`config.mk`:
```
export PLATFORM = asap7
export DESIGN_NAME = counter_ud_mod_flat
export DESIGN_NICKNAME = d
export VERILOG_FILES = /design/src/rtl/counter_ud_mod_if.sv /design/src/rtl/counter_ud_mod.sv /design/src/flat_wrapper.sv
export SDC_FILE = /design/constraint.sdc
export NUM_CORES = 1
export LEC_CHECK = 0
export BUFFER_PORTS_ARGS = -buffer_cell BUFx2_ASAP7_75t_R
export CAP_MARGIN = 20
export CORE_AREA = 0.8 0.8 4.9 5.1
export CORNER = BC
export DETAILED_ROUTE_END_ITERATION = 10
export DIE_AREA = 0 0 5.7 5.9
export PLACE_DENSITY = 0.59
export SLEW_MARGIN = 20
export SYNTH_ARGS = -nofsm -noshare
export SYNTH_HDL_FRONTEND = slang
export SYNTH_SLANG_ARGS = --single-unit
```
`constraint.sdc`:
```
# times in ps, capacitances in fF
create_clock -name CLK -period 430 [get_ports CLK]
set_input_delay 43 -clock CLK [delete_from_list [all_inputs] [get_ports CLK]]
set_output_delay 43 -clock CLK [all_outputs]
set_load 2 [all_outputs]
```
`src/rtl/counter_ud_mod_if.sv`:
```
// Control and status bundle for counter_ud_mod: the master drives CE/UP/LD/D,
// and the slave (the counter) returns O/COUT/TC.
interface counter_ud_mod_if #(
  parameter int WIDTH = 4
);
  logic             CE;
  logic             UP;
  logic             LD;
  logic [WIDTH-1:0] D;
  logic [WIDTH-1:0] O;
  logic             COUT;
  logic             TC;

  modport master (output CE, UP, LD, D, input  O, COUT, TC);
  modport slave  (input  CE, UP, LD, D, output O, COUT, TC);
endinterface

```
`src/rtl/counter_ud_mod.sv`:
```
// Up/down modulo-(MAX+1) counter with a synchronous load and a registered wrap flag.
// Define COUNTER_UD_MOD_SATURATE_EN to make the counter hold at its limits instead of wrapping.
module counter_ud_mod #(
  parameter int          WIDTH = 4,
  parameter int unsigned MAX   = 15,
  parameter int unsigned INIT  = 0
) (
  input  logic              CLK,
  input  logic              RESET,
  counter_ud_mod_if.slave   bus
);

  localparam logic [WIDTH-1:0] MAX_V  = WIDTH'(MAX);
  localparam logic [WIDTH-1:0] INIT_V = WIDTH'(INIT);
  localparam logic [WIDTH-1:0] ONE_V  = WIDTH'(1);

  logic [WIDTH-1:0] o_q, o_d;
  logic             cout_q, cout_d;
  logic             at_max, at_zero;

  // A load value above the modulus is pulled back to MAX so O never leaves range.
  function automatic logic [WIDTH-1:0] clamp_load(input logic [WIDTH-1:0] d);
    return (d > MAX_V) ? MAX_V : d;
  endfunction

  assign at_max  = (o_q == MAX_V);
  assign at_zero = (o_q == '0);

  always_comb begin
    o_d    = o_q;
    cout_d = 1'b0;
    if (bus.LD) begin
      o_d = clamp_load(bus.D);
    end else if (bus.CE) begin
      if (bus.UP) begin
        if (at_max) begin
`ifdef COUNTER_UD_MOD_SATURATE_EN
          o_d    = o_q;
`else
          o_d    = '0;
`endif
          cout_d = 1'b1;
        end else begin
          o_d = o_q + ONE_V;
        end
      end else begin
        if (at_zero) begin
`ifdef COUNTER_UD_MOD_SATURATE_EN
          o_d    = o_q;
`else
          o_d    = MAX_V;
`endif
          cout_d = 1'b1;
        end else begin
          o_d = o_q - ONE_V;
        end
      end
    end
  end

  // Register stage: count and wrap flag
  always_ff @(posedge CLK) begin
    if (RESET) begin
      o_q    <= INIT_V;
      cout_q <= 1'b0;
    end else begin
      o_q    <= o_d;
      cout_q <= cout_d;
    end
  end

  assign bus.O    = o_q;
  assign bus.COUT = cout_q;
  // Terminal count follows UP immediately, whether or not CE is asserted.
  assign bus.TC   = (bus.UP & at_max) | (~bus.UP & at_zero);

endmodule

```
`src/flat_wrapper.sv`:
```
// flat-port wrapper written by rule: the top's interface ports become plain ports
module counter_ud_mod_flat 
#(
  parameter int          WIDTH = 4,
  parameter int unsigned MAX   = 15,
  parameter int unsigned INIT  = 0
)
  (CLK, RESET, bus_CE, bus_UP, bus_LD, bus_D, bus_O, bus_COUT, bus_TC);
  counter_ud_mod_if #(.WIDTH(WIDTH)) bus_i ();
  input  logic CLK;
  input  logic RESET;
  input wire logic [$bits(bus_i.CE)-1:0] bus_CE;
  input wire logic [$bits(bus_i.UP)-1:0] bus_UP;
  input wire logic [$bits(bus_i.LD)-1:0] bus_LD;
  input wire logic [$bits(bus_i.D)-1:0] bus_D;
  output wire logic [$bits(bus_i.O)-1:0] bus_O;
  output wire logic [$bits(bus_i.COUT)-1:0] bus_COUT;
  output wire logic [$bits(bus_i.TC)-1:0] bus_TC;
  assign bus_i.CE = bus_CE;
  assign bus_i.UP = bus_UP;
  assign bus_i.LD = bus_LD;
  assign bus_i.D = bus_D;
  assign bus_O = bus_i.O;
  assign bus_COUT = bus_i.COUT;
  assign bus_TC = bus_i.TC;
  counter_ud_mod #(.WIDTH(WIDTH), .MAX(MAX), .INIT(INIT)) u_core (.CLK(CLK), .RESET(RESET), .bus(bus_i));
endmodule
```
`asap7_excerpts/config.mk`:
```
# From asap7/config.mk (excerpt)
# The design's config.mk overrides what is set with ?=.
export DONT_USE_CELLS          = *x1p*_ASAP7* *xp*_ASAP7*
export DONT_USE_CELLS          += SDF* ICG*
export IO_PLACER_H             ?= M4
export IO_PLACER_V             ?= M5
export MIN_ROUTING_LAYER       ?= M2
export MIN_CLK_ROUTING_LAYER   ?= M4
export MAX_ROUTING_LAYER       ?= M7
```
`asap7_excerpts/tech.lef`:
```
# From asap7/lef/asap7_tech_1x_201209.lef (excerpt)
LAYER M2
  TYPE ROUTING ;
  DIRECTION HORIZONTAL ;
  WIDTH 0.018 ;
  PITCH 0.045 0.036 ;
END M2
LAYER M3
  TYPE ROUTING ;
  DIRECTION VERTICAL ;
  PITCH 0.036 ;
  WIDTH 0.018 ;
END M3
LAYER M4
  TYPE ROUTING ;
  DIRECTION HORIZONTAL ;
  PITCH 0.048 ;
  WIDTH 0.024 ;
END M4
LAYER M5
  TYPE ROUTING ;
  DIRECTION VERTICAL ;
  PITCH 0.048 ;
  WIDTH 0.024 ;
END M5
LAYER M6
  TYPE ROUTING ;
  DIRECTION HORIZONTAL ;
  PITCH 0.064 ;
  WIDTH 0.032 ;
END M6
LAYER M7
  TYPE ROUTING ;
  DIRECTION VERTICAL ;
  PITCH 0.064 ;
  WIDTH 0.032 ;
  TYPE ROUTING ;
  DIRECTION VERTICAL ;
END M7
# From asap7/lef/asap7sc7p5t_28_R_1x_220121a.lef (excerpt)
SITE asap7sc7p5t
  CLASS CORE ;
  SIZE 0.054 BY 0.270 ;
END asap7sc7p5t
```
`asap7_excerpts/setRC.tcl`:
```
# From asap7/setRC.tcl (excerpt)
# kohm/um and fF/um, for estimates until the routed wires are extracted.
set_layer_rc -layer M2 -resistance 4.62311E-02 -capacitance 1.84542E-01
set_layer_rc -layer M3 -resistance 3.63251E-02 -capacitance 1.53955E-01
set_layer_rc -layer M4 -resistance 2.03083E-02 -capacitance 1.89434E-01
set_layer_rc -layer M5 -resistance 1.93005E-02 -capacitance 1.71593E-01
set_layer_rc -layer M6 -resistance 1.18619E-02 -capacitance 1.76146E-01
set_layer_rc -layer M7 -resistance 1.25311E-02 -capacitance 1.47030E-01
set_wire_rc -signal -resistance 3.23151E-02 -capacitance 1.73323E-01
set_wire_rc -clock -resistance 5.13971E-02 -capacitance 1.44549E-01
```
`asap7_excerpts/cells.lib`:
```
/* An excerpt, not the whole library; the values are those that the flow read. Cells: for some kinds
   of gate, the type with the most instances after synthesis of the first run. Some cells of the
   worst setup path after layout of the first run are included. Some of that path's arcs have their
   delay table, in full. All files have the units and conditions of the first. Other cells,
   attributes and tables are omitted. */
/* asap7/lib/NLDM/asap7sc7p5t_INVBUF_RVT_FF_nldm_220122.lib.gz */
library (asap7sc7p5t_INVBUF_RVT_FF_nldm_211120) {
  delay_model : table_lookup;
  capacitive_load_unit (1,ff);
  leakage_power_unit : "1pW";
  time_unit : "1ps";
  voltage_unit : "1V";
  nom_temperature : 0;
  nom_voltage : 0.77;
  operating_conditions (PVT_0P77V_0C) {
    process : 1;
    temperature : 0;
    voltage : 0.77;
  }
  lu_table_template (delay_template_7x7_x1) {
    variable_1 : input_net_transition;
    variable_2 : total_output_net_capacitance;
  }
  cell (BUFx2_ASAP7_75t_R) {
    area : 0.0729;
    pin (Y) {
      direction : output;
      function : "A";
      timing () {
        related_pin : "A";
        timing_sense : positive_unate;
        timing_type : combinational;
        cell_rise (delay_template_7x7_x1) {
          index_1 ("5, 10, 20, 40, 80, 160, 320");
          index_2 ("1.44, 2.88, 5.76, 11.52, 23.04, 46.08, 92.16");
          values ( \
            "12.833, 15.1458, 19.2469, 27.0069, 42.2618, 72.6543, 133.354", \
            "14.375, 16.6819, 20.7855, 28.5441, 43.7948, 74.1835, 134.892", \
            "17.1077, 19.4002, 23.4934, 31.2509, 46.5124, 76.8973, 137.61", \
            "20.8177, 23.184, 27.2907, 35.1222, 50.3904, 80.7705, 141.482", \
            "25.6039, 28.1015, 32.3042, 40.0777, 55.4388, 85.8452, 146.558", \
            "31.6728, 34.398, 38.8072, 46.5747, 61.8341, 92.0182, 152.527", \
            "38.4882, 41.6179, 46.4592, 54.3858, 69.8277, 100.137, 160.306" \
          );
        }
      }
    }
    pin (A) {
      direction : input;
      capacitance : 0.577042;
      rise_capacitance : 0.577042;
      fall_capacitance : 0.576706;
    }
  }
  cell (INVx1_ASAP7_75t_R) {
    area : 0.04374;
    leakage_power () {
      value : 32.6162;
    }
    pin (Y) {
      direction : output;
      function : "!A";
    }
    pin (A) {
      direction : input;
      capacitance : 0.683716;
      rise_capacitance : 0.683678;
      fall_capacitance : 0.683716;
    }
  }
  cell (INVx4_ASAP7_75t_R) {
    area : 0.08748;
    pin (Y) {
      direction : output;
      function : "!A";
      timing () {
        related_pin : "A";
        timing_sense : negative_unate;
        timing_type : combinational;
        cell_rise (delay_template_7x7_x1) {
          index_1 ("5, 10, 20, 40, 80, 160, 320");
          index_2 ("2.88, 5.76, 11.52, 23.04, 46.08, 92.16, 184.32");
          values ( \
            "4.96715, 6.92982, 10.8259, 18.5034, 33.8293, 64.4853, 125.813", \
            "6.37304, 8.66203, 12.5825, 20.2706, 35.6585, 66.3182, 127.541", \
            "8.36715, 11.3592, 15.9754, 23.7326, 39.1023, 69.7476, 131.038", \
            "11.0882, 15.041, 21.2557, 30.6438, 46.227, 76.6859, 138.175", \
            "14.8616, 20.26, 28.5078, 41.0482, 59.808, 90.3756, 151.454", \
            "20.4777, 27.5281, 38.6794, 55.2706, 80.6182, 118.057, 180.04", \
            "28.8855, 38.342, 52.9133, 75.3849, 109.397, 159.118, 234.231" \
          );
        }
      }
    }
    pin (A) {
      direction : input;
      capacitance : 2.5933;
      rise_capacitance : 2.5933;
      fall_capacitance : 2.58961;
    }
  }
}
/* asap7/lib/NLDM/asap7sc7p5t_SIMPLE_RVT_FF_nldm_211120.lib.gz */
library (asap7sc7p5t_SIMPLE_RVT_FF_nldm_250407) {
  cell (AND4x2_ASAP7_75t_R) {
    area : 0.11664;
    cell_leakage_power : 82.5272;
    leakage_power () {
      value : 82.5272;
    }
    pin (Y) {
      direction : output;
      function : "(A * B * C * D)";
    }
    pin (A) {
      direction : input;
      capacitance : 0.656848;
      rise_capacitance : 0.655768;
      fall_capacitance : 0.656848;
    }
    pin (B) {
      direction : input;
      capacitance : 0.613642;
      rise_capacitance : 0.613642;
      fall_capacitance : 0.602716;
    }
    pin (C) {
      direction : input;
      capacitance : 0.611367;
      rise_capacitance : 0.611367;
      fall_capacitance : 0.600087;
    }
    pin (D) {
      direction : input;
      capacitance : 0.629098;
      rise_capacitance : 0.629098;
      fall_capacitance : 0.616871;
    }
  }
  cell (NOR2x1_ASAP7_75t_R) {
    area : 0.08748;
    cell_leakage_power : 45.8729;
    leakage_power () {
      value : 45.8729;
    }
    pin (Y) {
      direction : output;
      function : "(!A * !B)";
    }
    pin (A) {
      direction : input;
      capacitance : 1.08944;
      rise_capacitance : 1.05275;
      fall_capacitance : 1.08944;
    }
    pin (B) {
      direction : input;
      capacitance : 1.10419;
      rise_capacitance : 1.10419;
      fall_capacitance : 1.10223;
    }
  }
  cell (OR3x1_ASAP7_75t_R) {
    area : 0.08748;
    cell_leakage_power : 72.8067;
    leakage_power () {
      value : 72.8067;
    }
    pin (Y) {
      direction : output;
      function : "(A) + (B) + (C)";
    }
    pin (A) {
      direction : input;
      capacitance : 0.653695;
      rise_capacitance : 0.653695;
      fall_capacitance : 0.652467;
    }
    pin (B) {
      direction : input;
      capacitance : 0.613187;
      rise_capacitance : 0.60146;
      fall_capacitance : 0.613187;
    }
    pin (C) {
      direction : input;
      capacitance : 0.646268;
      rise_capacitance : 0.633163;
      fall_capacitance : 0.646268;
    }
  }
}
/* asap7/lib/NLDM/asap7sc7p5t_SEQ_RVT_FF_nldm_220123.lib */
library (asap7sc7p5t_SEQ_RVT_FF_nldm_220123) {
  cell (DFFHQNx1_ASAP7_75t_R) {
    area : 0.2916;
    leakage_power () {
      value : 150.698;
    }
    pin (QN) {
      direction : output;
      function : "IQN";
    }
    pin (CLK) {
      direction : input;
      capacitance : 0.52201;
      rise_capacitance : 0.517449;
      fall_capacitance : 0.52201;
    }
    pin (D) {
      direction : input;
      capacitance : 0.62135;
      rise_capacitance : 0.62135;
      fall_capacitance : 0.619256;
    }
    ff (IQN,IQNN) {
      clocked_on : "CLK";
      next_state : "!D";
    }
  }
}
```
Use of the excerpt's cells after synthesis of the first run
- instances and area (library cell ; number ; area (sq um)):
    DFFHQNx1 ; 5 ; 1.458
    INVx1 ; 5 ; 0.219
    AND4x2 ; 4 ; 0.467
    OR3x1 ; 4 ; 0.350
    NOR2x1 ; 3 ; 0.262
    INVx4 ; 1 ; 0.087
    BUFx2 ; 1 ; 0.073
    types not in the excerpt (16) ; 21 ; 2.377
    total ; 44 ; 5.293

Slew, load and delay along the final worst setup path of the first run
Loads are pin plus wire capacitance. Wire resistance can move a delay away from a plain table lookup.
- path kind: reg-to-output
- launch clock arrival: 25.8 ps
- arcs (library cell ; arc ; edge in and out ; wire delay to the input (ps) ; input transition (ps) ; fanout ; load capacitance (fF) ; cell delay (ps) ; arrival at the output (ps)):
    DFFHQNx1 ; CLK to QN ; rise to fall ; 0.0 ; 8.7 ; 6 ; 7.35 ; 55.3 ; 81.1
    INVx4 ; A to Y ; fall to rise ; 0.5 ; 47.6 ; 3 ; 2.09 ; 10.6 ; 92.2
    AND4x2 ; A to Y ; rise to rise ; 0.2 ; 12.6 ; 3 ; 3.22 ; 29.5 ; 121.9
    AO21x2 ; A2 to Y ; rise to rise ; 0.2 ; 17.8 ; 2 ; 1.32 ; 18.4 ; 140.4
    BUFx2 ; A to Y ; rise to rise ; 0.1 ; 8.2 ; 1 ; 2.12 ; 14.8 ; 155.4
- data arrival time: 155.5 ps
- data required time: 387.0 ps
- slack: 231.5 ps

==> results.py, run 1 <==
metrics = {
    "run_status": {
        "status": "finished, final reports clean",
    },
    "sta": {
        "hold_viol_final": 0,
        "slew-limit-headroom": 0.837,
        "finalSetupViolCount": 0,
        "skew_ps": 0.488,
        "maxSlewViolCount": 0,
        "setup_tns_ps": 0,
        "fin_crit_sh": 0.462,
        "fin_crit_ps": 199,
        "worstMarginPinSlew_ps": 52.3,
        "max_freq_mhz": 5040,
        "rsz0062_at_grt": "false",
    },
    "yosys": {
        "yosys.area.top_type": "DFFHQNx1",
        "yosys-top-cells-area": "DFFHQNx1, AND4x2, OR3x1, NOR3x1, XNOR2x2",
        "seq_area_frac_synth": 0.275,
        "synth.distinct_cells": 23,
        "syn-num-nets": 53,
        "yosysWarnings": 1,
        "synth.cell_area_um2": 5.29,
        "synth.avg_cell_area_um2": 0.120,
        "syn_inst": 44,
        "synth_top_cell_area_share": 0.275,
        "ys_ff_latch": 5,
    },
    "critical_path": {
        "worstPathCellList": "INVx4, AND4x2, AO21x2, BUFx2",
        "cp.buffers_inverters": 2,
        "cpMaxStageDelayCell": "DFFHQNx1",
        "critPathArrivalTime_ps": 156,
        "endpoint_kind": "output pin",
        "start_kind": "flip-flop",
        "critPathMaxFanout": 6,
        "critPathMaxStageDelay_ps": 55,
        "path_delay_family": "flip-flops",
        "critPathRequiredTime_ps": 387,
        "path_class": "flip-flop to output pin",
    },
    "global_routing": {
        "overflow": 0,
        "grt_pass1_wl_um": 153,
        "grt_max_degree": 10,
        "track_usage": 0.0372,
        "grt_pass1_vias": 415,
    },
    "final_layout": {
        "final_common_cell": "BUFx2",
        "layout-drive-gt1-share": 0.607,
        "fin_area_um2": 7.41,
        "nets": 71,
        "antennaDiodeCount": 0,
        "syn_to_final_growth_pct": 39.9,
        "final_cell_mix": "BUFx2, INVx1, DFFHQNx1, AND4x2, OR3x1",
    },
    "route": {
        "routed_via_density": 4.74,
        "detail-route-antenna-nets": 0,
        "first_iter_violations": 16,
        "dr.pass1.iters": 2,
        "wl_per_cell_um": 0.989,
        "wl_um": 90,
        "vias": 431,
        "drc": 0,
    },
    "clock_network": {
        "cts-root-buf": "BUFx2",
        "cts_tree": "built",
        "ctsHoldBuffers": 0,
        "cts_num_sinks": 5,
        "postCtsSetupRepairBufs": 0,
        "cts_buffer_depth": 2,
        "clk_pin_slew_ps": 9,
        "cts_buffers": 3,
        "cts_resized": 0,
        "cts.htree.levels": 1,
        "clk_latency_ps": 26,
    },
    "floorplan": {
        "dieArea_um2": 33.6,
        "fp.coreArea_um2": 16.4,
        "rows": 15,
        "die_w_um": 5.70,
        "start_util": 0.323,
        "ioPinCount": 15,
        "dieHeight_um": 5.90,
    },
    "placed_design": {
        "place_area_um2": 7.12,
        "dp_hpwl_um": 76.1,
        "port_buffers": 14,
        "routabilityCongestion": 0.458,
    },
    "run": {
        "maxCapViolCount": 0,
    },
    "pwr": {
        "vdd_drop_max_mv": 1.45,
        "power_density_nw_per_um2": 7760,
        "p_leak_nw": 4.45,
    },
    "hold_path": {
        "hold_path.class": "primary input to flip-flop",
    },
}
==> final cells by class <==
type / instances / area [µm²]
inverter: 8 / 0.481
tap: 30 / 0.875
timing repair buffer: 14 / 1.02
clock buffer: 4 / 0.292
fill: 95 / 9.00
sequential: 5 / 1.46
multi-input combinational: 30 / 3.28
==> final timing paths <==
| check | slack, ps | startpoint | to | depth (start not counted) |
|---|---|---|---|---|
| setup / recovery | 231 | u_core.bus.O[0] | bus_TC | 4 |
| hold / removal | 37 | bus_CE | u_core.bus.COUT | 2 |
| setup reg to reg | 278 | u_core.bus.O[0] | u_core.bus.O[1] | 4 |
| hold reg to reg | 72 | u_core.bus.O[3] | u_core.bus.COUT | 3 |
==> cells by family (layout without fill, tap and decap cells) <==
kind of cell              count (synthesis)  in the layout  share of synthesized area
AOI/OAI and AO/OA                         6              6                      0.121
xor gates and xnor gates                  3              3                     0.0909
buffers and inverters                     9             26                      0.105
DFF                                       5              5                      0.275
and+or+nand+nor                          21             21                      0.408
==> sequential cells by signal, indices dropped and copies added (netlist names) <==
register / flops
u_core.bus.COUT: 1
u_core.bus.O: 4
==> where the power goes <==
group / leakage [nW] / switching [mW] / internal [mW] / total (mW)
combinational: 3.47 / 0.00661 / 0.00946 / 0.0161
clock: 0.174 / 0.00731 / 0.0122 / 0.0195
sequential: 0.806 / 0.00258 / 0.0193 / 0.0219
==> per-layer routing <==
metal | up-vias | global-route usage | wire length [µm]
M1 | 187 | - | -
M2 | 215 | 0.0829 | 43
M3 | 23 | 0.0641 | 36
M4 | 6 | 0.00739 | 5
M5 | 0 | 0.0289 | 5
M6 | 0 | 0 | 0
M7 | - | 0 | 0
==> synth_stat cells, drive strengths merged <==
cell,count
AND4,5
AO32,1
DFFHQN,5
BUF,1
OA21,1
OR3,4
XOR2,1
OA211,2
OR2,1
AND3,2
NOR2,3
NOR3,2
AND2,3
AO21,2
AND5,1
XNOR2,2
INV,8
==> worst register-to-register path: stages (launching register included) <==
cell and delay (ps):
DFFHQNx1 57, XOR2x2 32, AND2x2 15, XNOR2x2 24, OA211x2 22
==> stage by stage <==
stage               utilization  hold WS (ps)  power [mW]  setup WS [ps]  instances
global route              0.452          36.6      0.0596            227         91
global placement          0.434          65.5      0.0385            259         87
floorplan                     -          43.2      0.0337            275         44
CTS                       0.452          36.5      0.0578            232         91
detailed placement        0.434          65.3      0.0385            259         87
finish                    0.452          36.8      0.0575            231         91
Power figures use the tool's default switching activity.
==> run 2, diff against run 1 <==
Clock period 430 ps to 190 ps, I/O delays scaled along.
==> run 2 against run 1 <==
  * Power is 130% higher
  * Sequential power is 130% higher
  * Sequential share of layout area stayed put
  * Design area stayed put
  * Global-route usage is 0.42 points higher
  * Combinational power is 130% higher
  * Setup slack worse by 220 ps
  * Largest power group unchanged
==> results.py, run 2 (synthesis results as in run 1) <==
metrics = {
    "sta": {
        "finalSetupViolCount": 0,
        "hold_viol_final": 0,
        "maxSlewViolCount": 0,
        "slew-limit-headroom": 0.838,
        "fin_crit_ps": 175,
        "worstMarginPinSlew_ps": 51.9,
        "setup_tns_ps": 0,
        "max_freq_mhz": 5700,
        "skew_ps": 0.883,
        "rsz0062_at_grt": "false",
        "fin_crit_sh": 0.923,
    },
    "critical_path": {
        "endpoint_kind": "output pin",
        "start_kind": "flip-flop",
        "critPathMaxStageDelay_ps": 55,
        "critPathMaxFanout": 5,
        "critPathArrivalTime_ps": 156,
        "path_class": "flip-flop to output pin",
        "worstPathCellList": "INVx6, AND4x2, AO21x2, BUFx2",
        "cpMaxStageDelayCell": "DFFHQNx1",
        "critPathRequiredTime_ps": 171,
    },
    "floorplan": {
        "rows": 15,
        "ioPinCount": 15,
        "die_w_um": 5.70,
        "fp.coreArea_um2": 16.4,
        "start_util": 0.323,
        "dieHeight_um": 5.90,
        "dieArea_um2": 33.6,
    },
    "final_layout": {
        "final_common_cell": "BUFx2",
        "fillers": 97,
        "syn_to_final_growth_pct": 39.9,
        "multi_input_area_um2": 3.28,
        "nets": 71,
        "largest_reg_flops": 4,
        "seq_area_um2": 1.46,
        "layout-drive-gt1-share": 0.607,
        "final_cell_mix": "BUFx2, INVx1, DFFHQNx1, AND4x2, OR3x1",
        "antennaDiodeCount": 0,
    },
    "placed_design": {
        "port_buffers": 14,
        "routabilityCongestion": 0.458,
        "dp_hpwl_um": 80,
    },
    "clock_network": {
        "cts_num_sinks": 5,
        "clk_pin_slew_ps": 9,
        "postCtsSetupRepairBufs": 0,
        "cts_resized": 0,
        "cts.htree.levels": 1,
        "cts-root-buf": "BUFx2",
        "cts_tree": "built",
        "cts_buffer_depth": 2,
        "ctsHoldBuffers": 0,
        "cts_buffers": 3,
        "clk_latency_ps": 26,
    },
    "route": {
        "detail-route-antenna-nets": 0,
        "drc": 0,
        "wl_per_cell_um": 1.09,
        "routed_via_density": 4.87,
        "m3_length_um": 38,
        "wl_m2_um": 50,
        "m4_length_um": 4,
        "wl_um": 99,
        "vias": 443,
        "first_iter_violations": 0,
        "dr.pass1.iters": 1,
    },
    "run": {
        "maxCapViolCount": 0,
    },
    "global_routing": {
        "grt_pass1_wl_um": 167,
        "grt_pass1_vias": 444,
        "overflow": 0,
        "track_usage": 0.0413,
        "grt_max_degree": 10,
    },
    "pwr": {
        "power_density_nw_per_um2": 17700,
        "power_mw": 0.131,
        "p_leak_nw": 4.45,
        "vdd_drop_max_mv": 3.25,
    },
    "run_status": {
        "status": "finished, final reports clean",
    },
    "hold_path": {
        "hold_path.class": "primary input to flip-flop",
    },
}
==> run 2: cell counts in the layout (fill, tap and decap cells not counted) <==
No cell type changed its count.
==> run 2: path summary, 6_finish.rpt <==
check                                startpoint              end  slack, ps  depth (start not counted)
worst min-delay path                     bus_CE  u_core.bus.COUT         13                          2
worst min register to register  u_core.bus.O[3]  u_core.bus.COUT         72                          3
worst max register to register  u_core.bus.O[0]  u_core.bus.O[1]         40                          4
worst max-delay path            u_core.bus.O[1]           bus_TC         15                          4
==> run 2: final cells by class <==
type | instances | share of cell area
well taps | 30 | 0.118
multi-input cells | 30 | 0.443
repair buffers | 14 | 0.138
clock buffers | 4 | 0.0394
flip-flops and latches | 5 | 0.197
inverters | 8 | 0.0650
==> run 2: power by group <==
group / internal (mW) / switching [mW] / total, mW / leakage [nW]
Combinational: 0.0214 / 0.0152 / 0.0366 / 3.47
Sequential: 0.0438 / 0.00578 / 0.0496 / 0.806
Clock: 0.0276 / 0.0171 / 0.0447 / 0.174
==> run 2: routing by layer <==
| metal | global-route usage | up-vias | part of all wire |
|---|---|---|---|
| M5 | 0.0342 | 0 | 0.061 |
| M7 | 0 | - | 0 |
| M2 | 0.0938 | 227 | 0.51 |
| M6 | 0 | 0 | 0 |
| M1 | - | 187 | - |
| M4 | 0.0123 | 7 | 0.040 |
| M3 | 0.0651 | 22 | 0.38 |
==> run 2: stage by stage <==
| step | utilization | std cells | setup WS (ps) | instance area (µm²) | hold WS [ps] |
|---|---|---|---|---|---|
| 4_1_cts | 0.452 | 91 | 14.8 | 7.41 | 12.5 |
| 6_report | 0.452 | 91 | 14.5 | 7.41 | 12.7 |
| 5_1_grt | 0.452 | 91 | 10.4 | 7.41 | 12.8 |
| 2_1_floorplan | - | 44 | 38.2 | 5.29 | 19.2 |
| 3_5_place_dp | 0.434 | 87 | 36.0 | 7.12 | 41.4 |
| 3_3_place_gp | 0.434 | 87 | 36.9 | 7.12 | 41.5 |
==> run 2: worst max-delay path, delay by kind of cell (launching register included) <==
family	cells	cell delay, ps
AO/OA/AOI/OAI	1	18
buffers and inverters	2	25
flip-flops	1	55
AND/OR/NAND/NOR	1	30
==> run 3, diff against run 2 <==
Settings changed: CELL_PAD_IN_SITES_DETAIL_PLACEMENT set to 0, CELL_PAD_IN_SITES_GLOBAL_PLACEMENT set to 1, PLACE_DENSITY 0.59 to 0.73.
==> run 3 against run 2 <==
  * Worst hold slack improved by 0.27 ps
  * Critical path depth is the same
  * Via count increased by 0.45%
  * First-iteration DRC count up 10
  * Critical path type unchanged
==> results.py, run 3 (synthesis results as in run 1) <==
metrics = {
    "sta": {
        "fin_crit_ps": 176,
        "rsz0062_at_grt": "false",
        "fin_crit_sh": 0.925,
        "finalSetupViolCount": 0,
        "worstMarginPinSlew_ps": 53.0,
        "setup_tns_ps": 0,
        "max_freq_mhz": 5690,
        "skew_ps": 0.890,
        "maxSlewViolCount": 0,
        "hold_viol_final": 0,
        "slew-limit-headroom": 0.835,
        "hold_ws_ps": 13.0,
    },
    "global_routing": {
        "grt_pass1_vias": 420,
        "top_usage_layer": "M2",
        "use_m2": 0.0841,
        "use_m4": 0.0185,
        "grt_pass1_wl_um": 165,
        "overflow": 0,
        "grtUsagem3": 0.0661,
        "grt_max_degree": 10,
        "track_usage": 0.0420,
    },
    "route": {
        "drc": 0,
        "routed_via_density": 4.89,
        "wl_um": 101,
        "first_iter_violations": 10,
        "dr.pass1.iters": 2,
        "wl_per_cell_um": 1.11,
        "detail-route-antenna-nets": 0,
        "vias": 445,
    },
    "pwr": {
        "power_mw": 0.131,
        "vdd_drop_max_mv": 3.61,
        "p_leak_nw": 4.45,
        "power_density_nw_per_um2": 17700,
    },
    "final_layout": {
        "final_cell_mix": "BUFx2, INVx1, DFFHQNx1, AND4x2, OR3x1",
        "finish.utilization": 0.452,
        "largest_reg_flops": 4,
        "fin_area_um2": 7.41,
        "antennaDiodeCount": 0,
        "layout-drive-gt1-share": 0.607,
        "final_common_cell": "BUFx2",
        "syn_to_final_growth_pct": 39.9,
        "nets": 71,
    },
    "critical_path": {
        "critPathMaxFanout": 5,
        "path_class": "flip-flop to output pin",
        "r2r_start": "u_core.bus.O[0]",
        "cp-startpoint": "u_core.bus.O[1]",
        "start_kind": "flip-flop",
        "critPathArrivalTime_ps": 157,
        "critPathMaxStageDelay_ps": 55,
        "cpMaxStageDelayCell": "DFFHQNx1",
        "worstPathCellList": "INVx6, AND4x2, AO21x2, BUFx2",
        "path_delay_family": "flip-flops",
        "cp.buffers_inverters": 2,
        "endpoint_kind": "output pin",
        "critPathRequiredTime_ps": 171,
    },
    "clock_network": {
        "cts.htree.levels": 1,
        "cts_buffer_depth": 2,
        "ctsHoldBuffers": 0,
        "cts-root-buf": "BUFx2",
        "cts_resized": 0,
        "postCtsSetupRepairBufs": 0,
        "clk_latency_ps": 26,
        "clk_pin_slew_ps": 9,
        "cts_num_sinks": 5,
        "cts_buffers": 3,
        "cts_tree": "built",
    },
    "placed_design": {
        "place_area_um2": 7.12,
        "dp_hpwl_um": 81.5,
        "routabilityCongestion": 0.458,
        "port_buffers": 14,
    },
    "floorplan": {
        "dieHeight_um": 5.90,
        "fp.coreArea_um2": 16.4,
        "ioPinCount": 15,
        "start_util": 0.323,
        "dieArea_um2": 33.6,
        "die_w_um": 5.70,
        "rows": 15,
    },
    "run": {
        "maxCapViolCount": 0,
    },
    "hold_path": {
        "hold_path.class": "primary input to flip-flop",
        "min-delay-start": "bus_CE",
    },
    "run_status": {
        "status": "finished, final reports clean",
    },
}
## run 3: metal layers
layer	wire length [µm]	vias up
M1	-	187
M2	47	221
M3	38	29
M4	7	8
M5	7	0
M6	0	0
M7	0	-
## run 3: power breakdown
part | switching (mW) | internal (mW)
Clock | 0.0171 | 0.0276
Combinational | 0.0152 | 0.0214
Sequential | 0.00586 | 0.0438
Total | 0.0382 | 0.0928
## run 3: final cells by class
class / count / area [µm²]
Sequential cell: 5 / 1.46
Clock buffer: 4 / 0.292
Fill cell: 98 / 9.00
Multi-Input combinational cell: 30 / 3.28
Timing Repair Buffer: 14 / 1.02
Inverter: 8 / 0.481
Tap cell: 30 / 0.875
## run 3: worst paths after layout
kind / depth (start not counted) / slack [ps] / end
hold reg to reg: 3 / 73 / u_core.bus.COUT
setup reg to reg: 4 / 40 / u_core.bus.O[1]
setup / recovery: 4 / 14 / bus_TC
hold / removal: 2 / 13 / u_core.bus.COUT
## run 3: through the flow
step	worst slack, ps	std cells
final	14.3	91
after global routing	8.72	91
after CTS	14.1	91
after detailed placement	35.4	87
after global placement	37.0	87
after floorplan	38.2	44
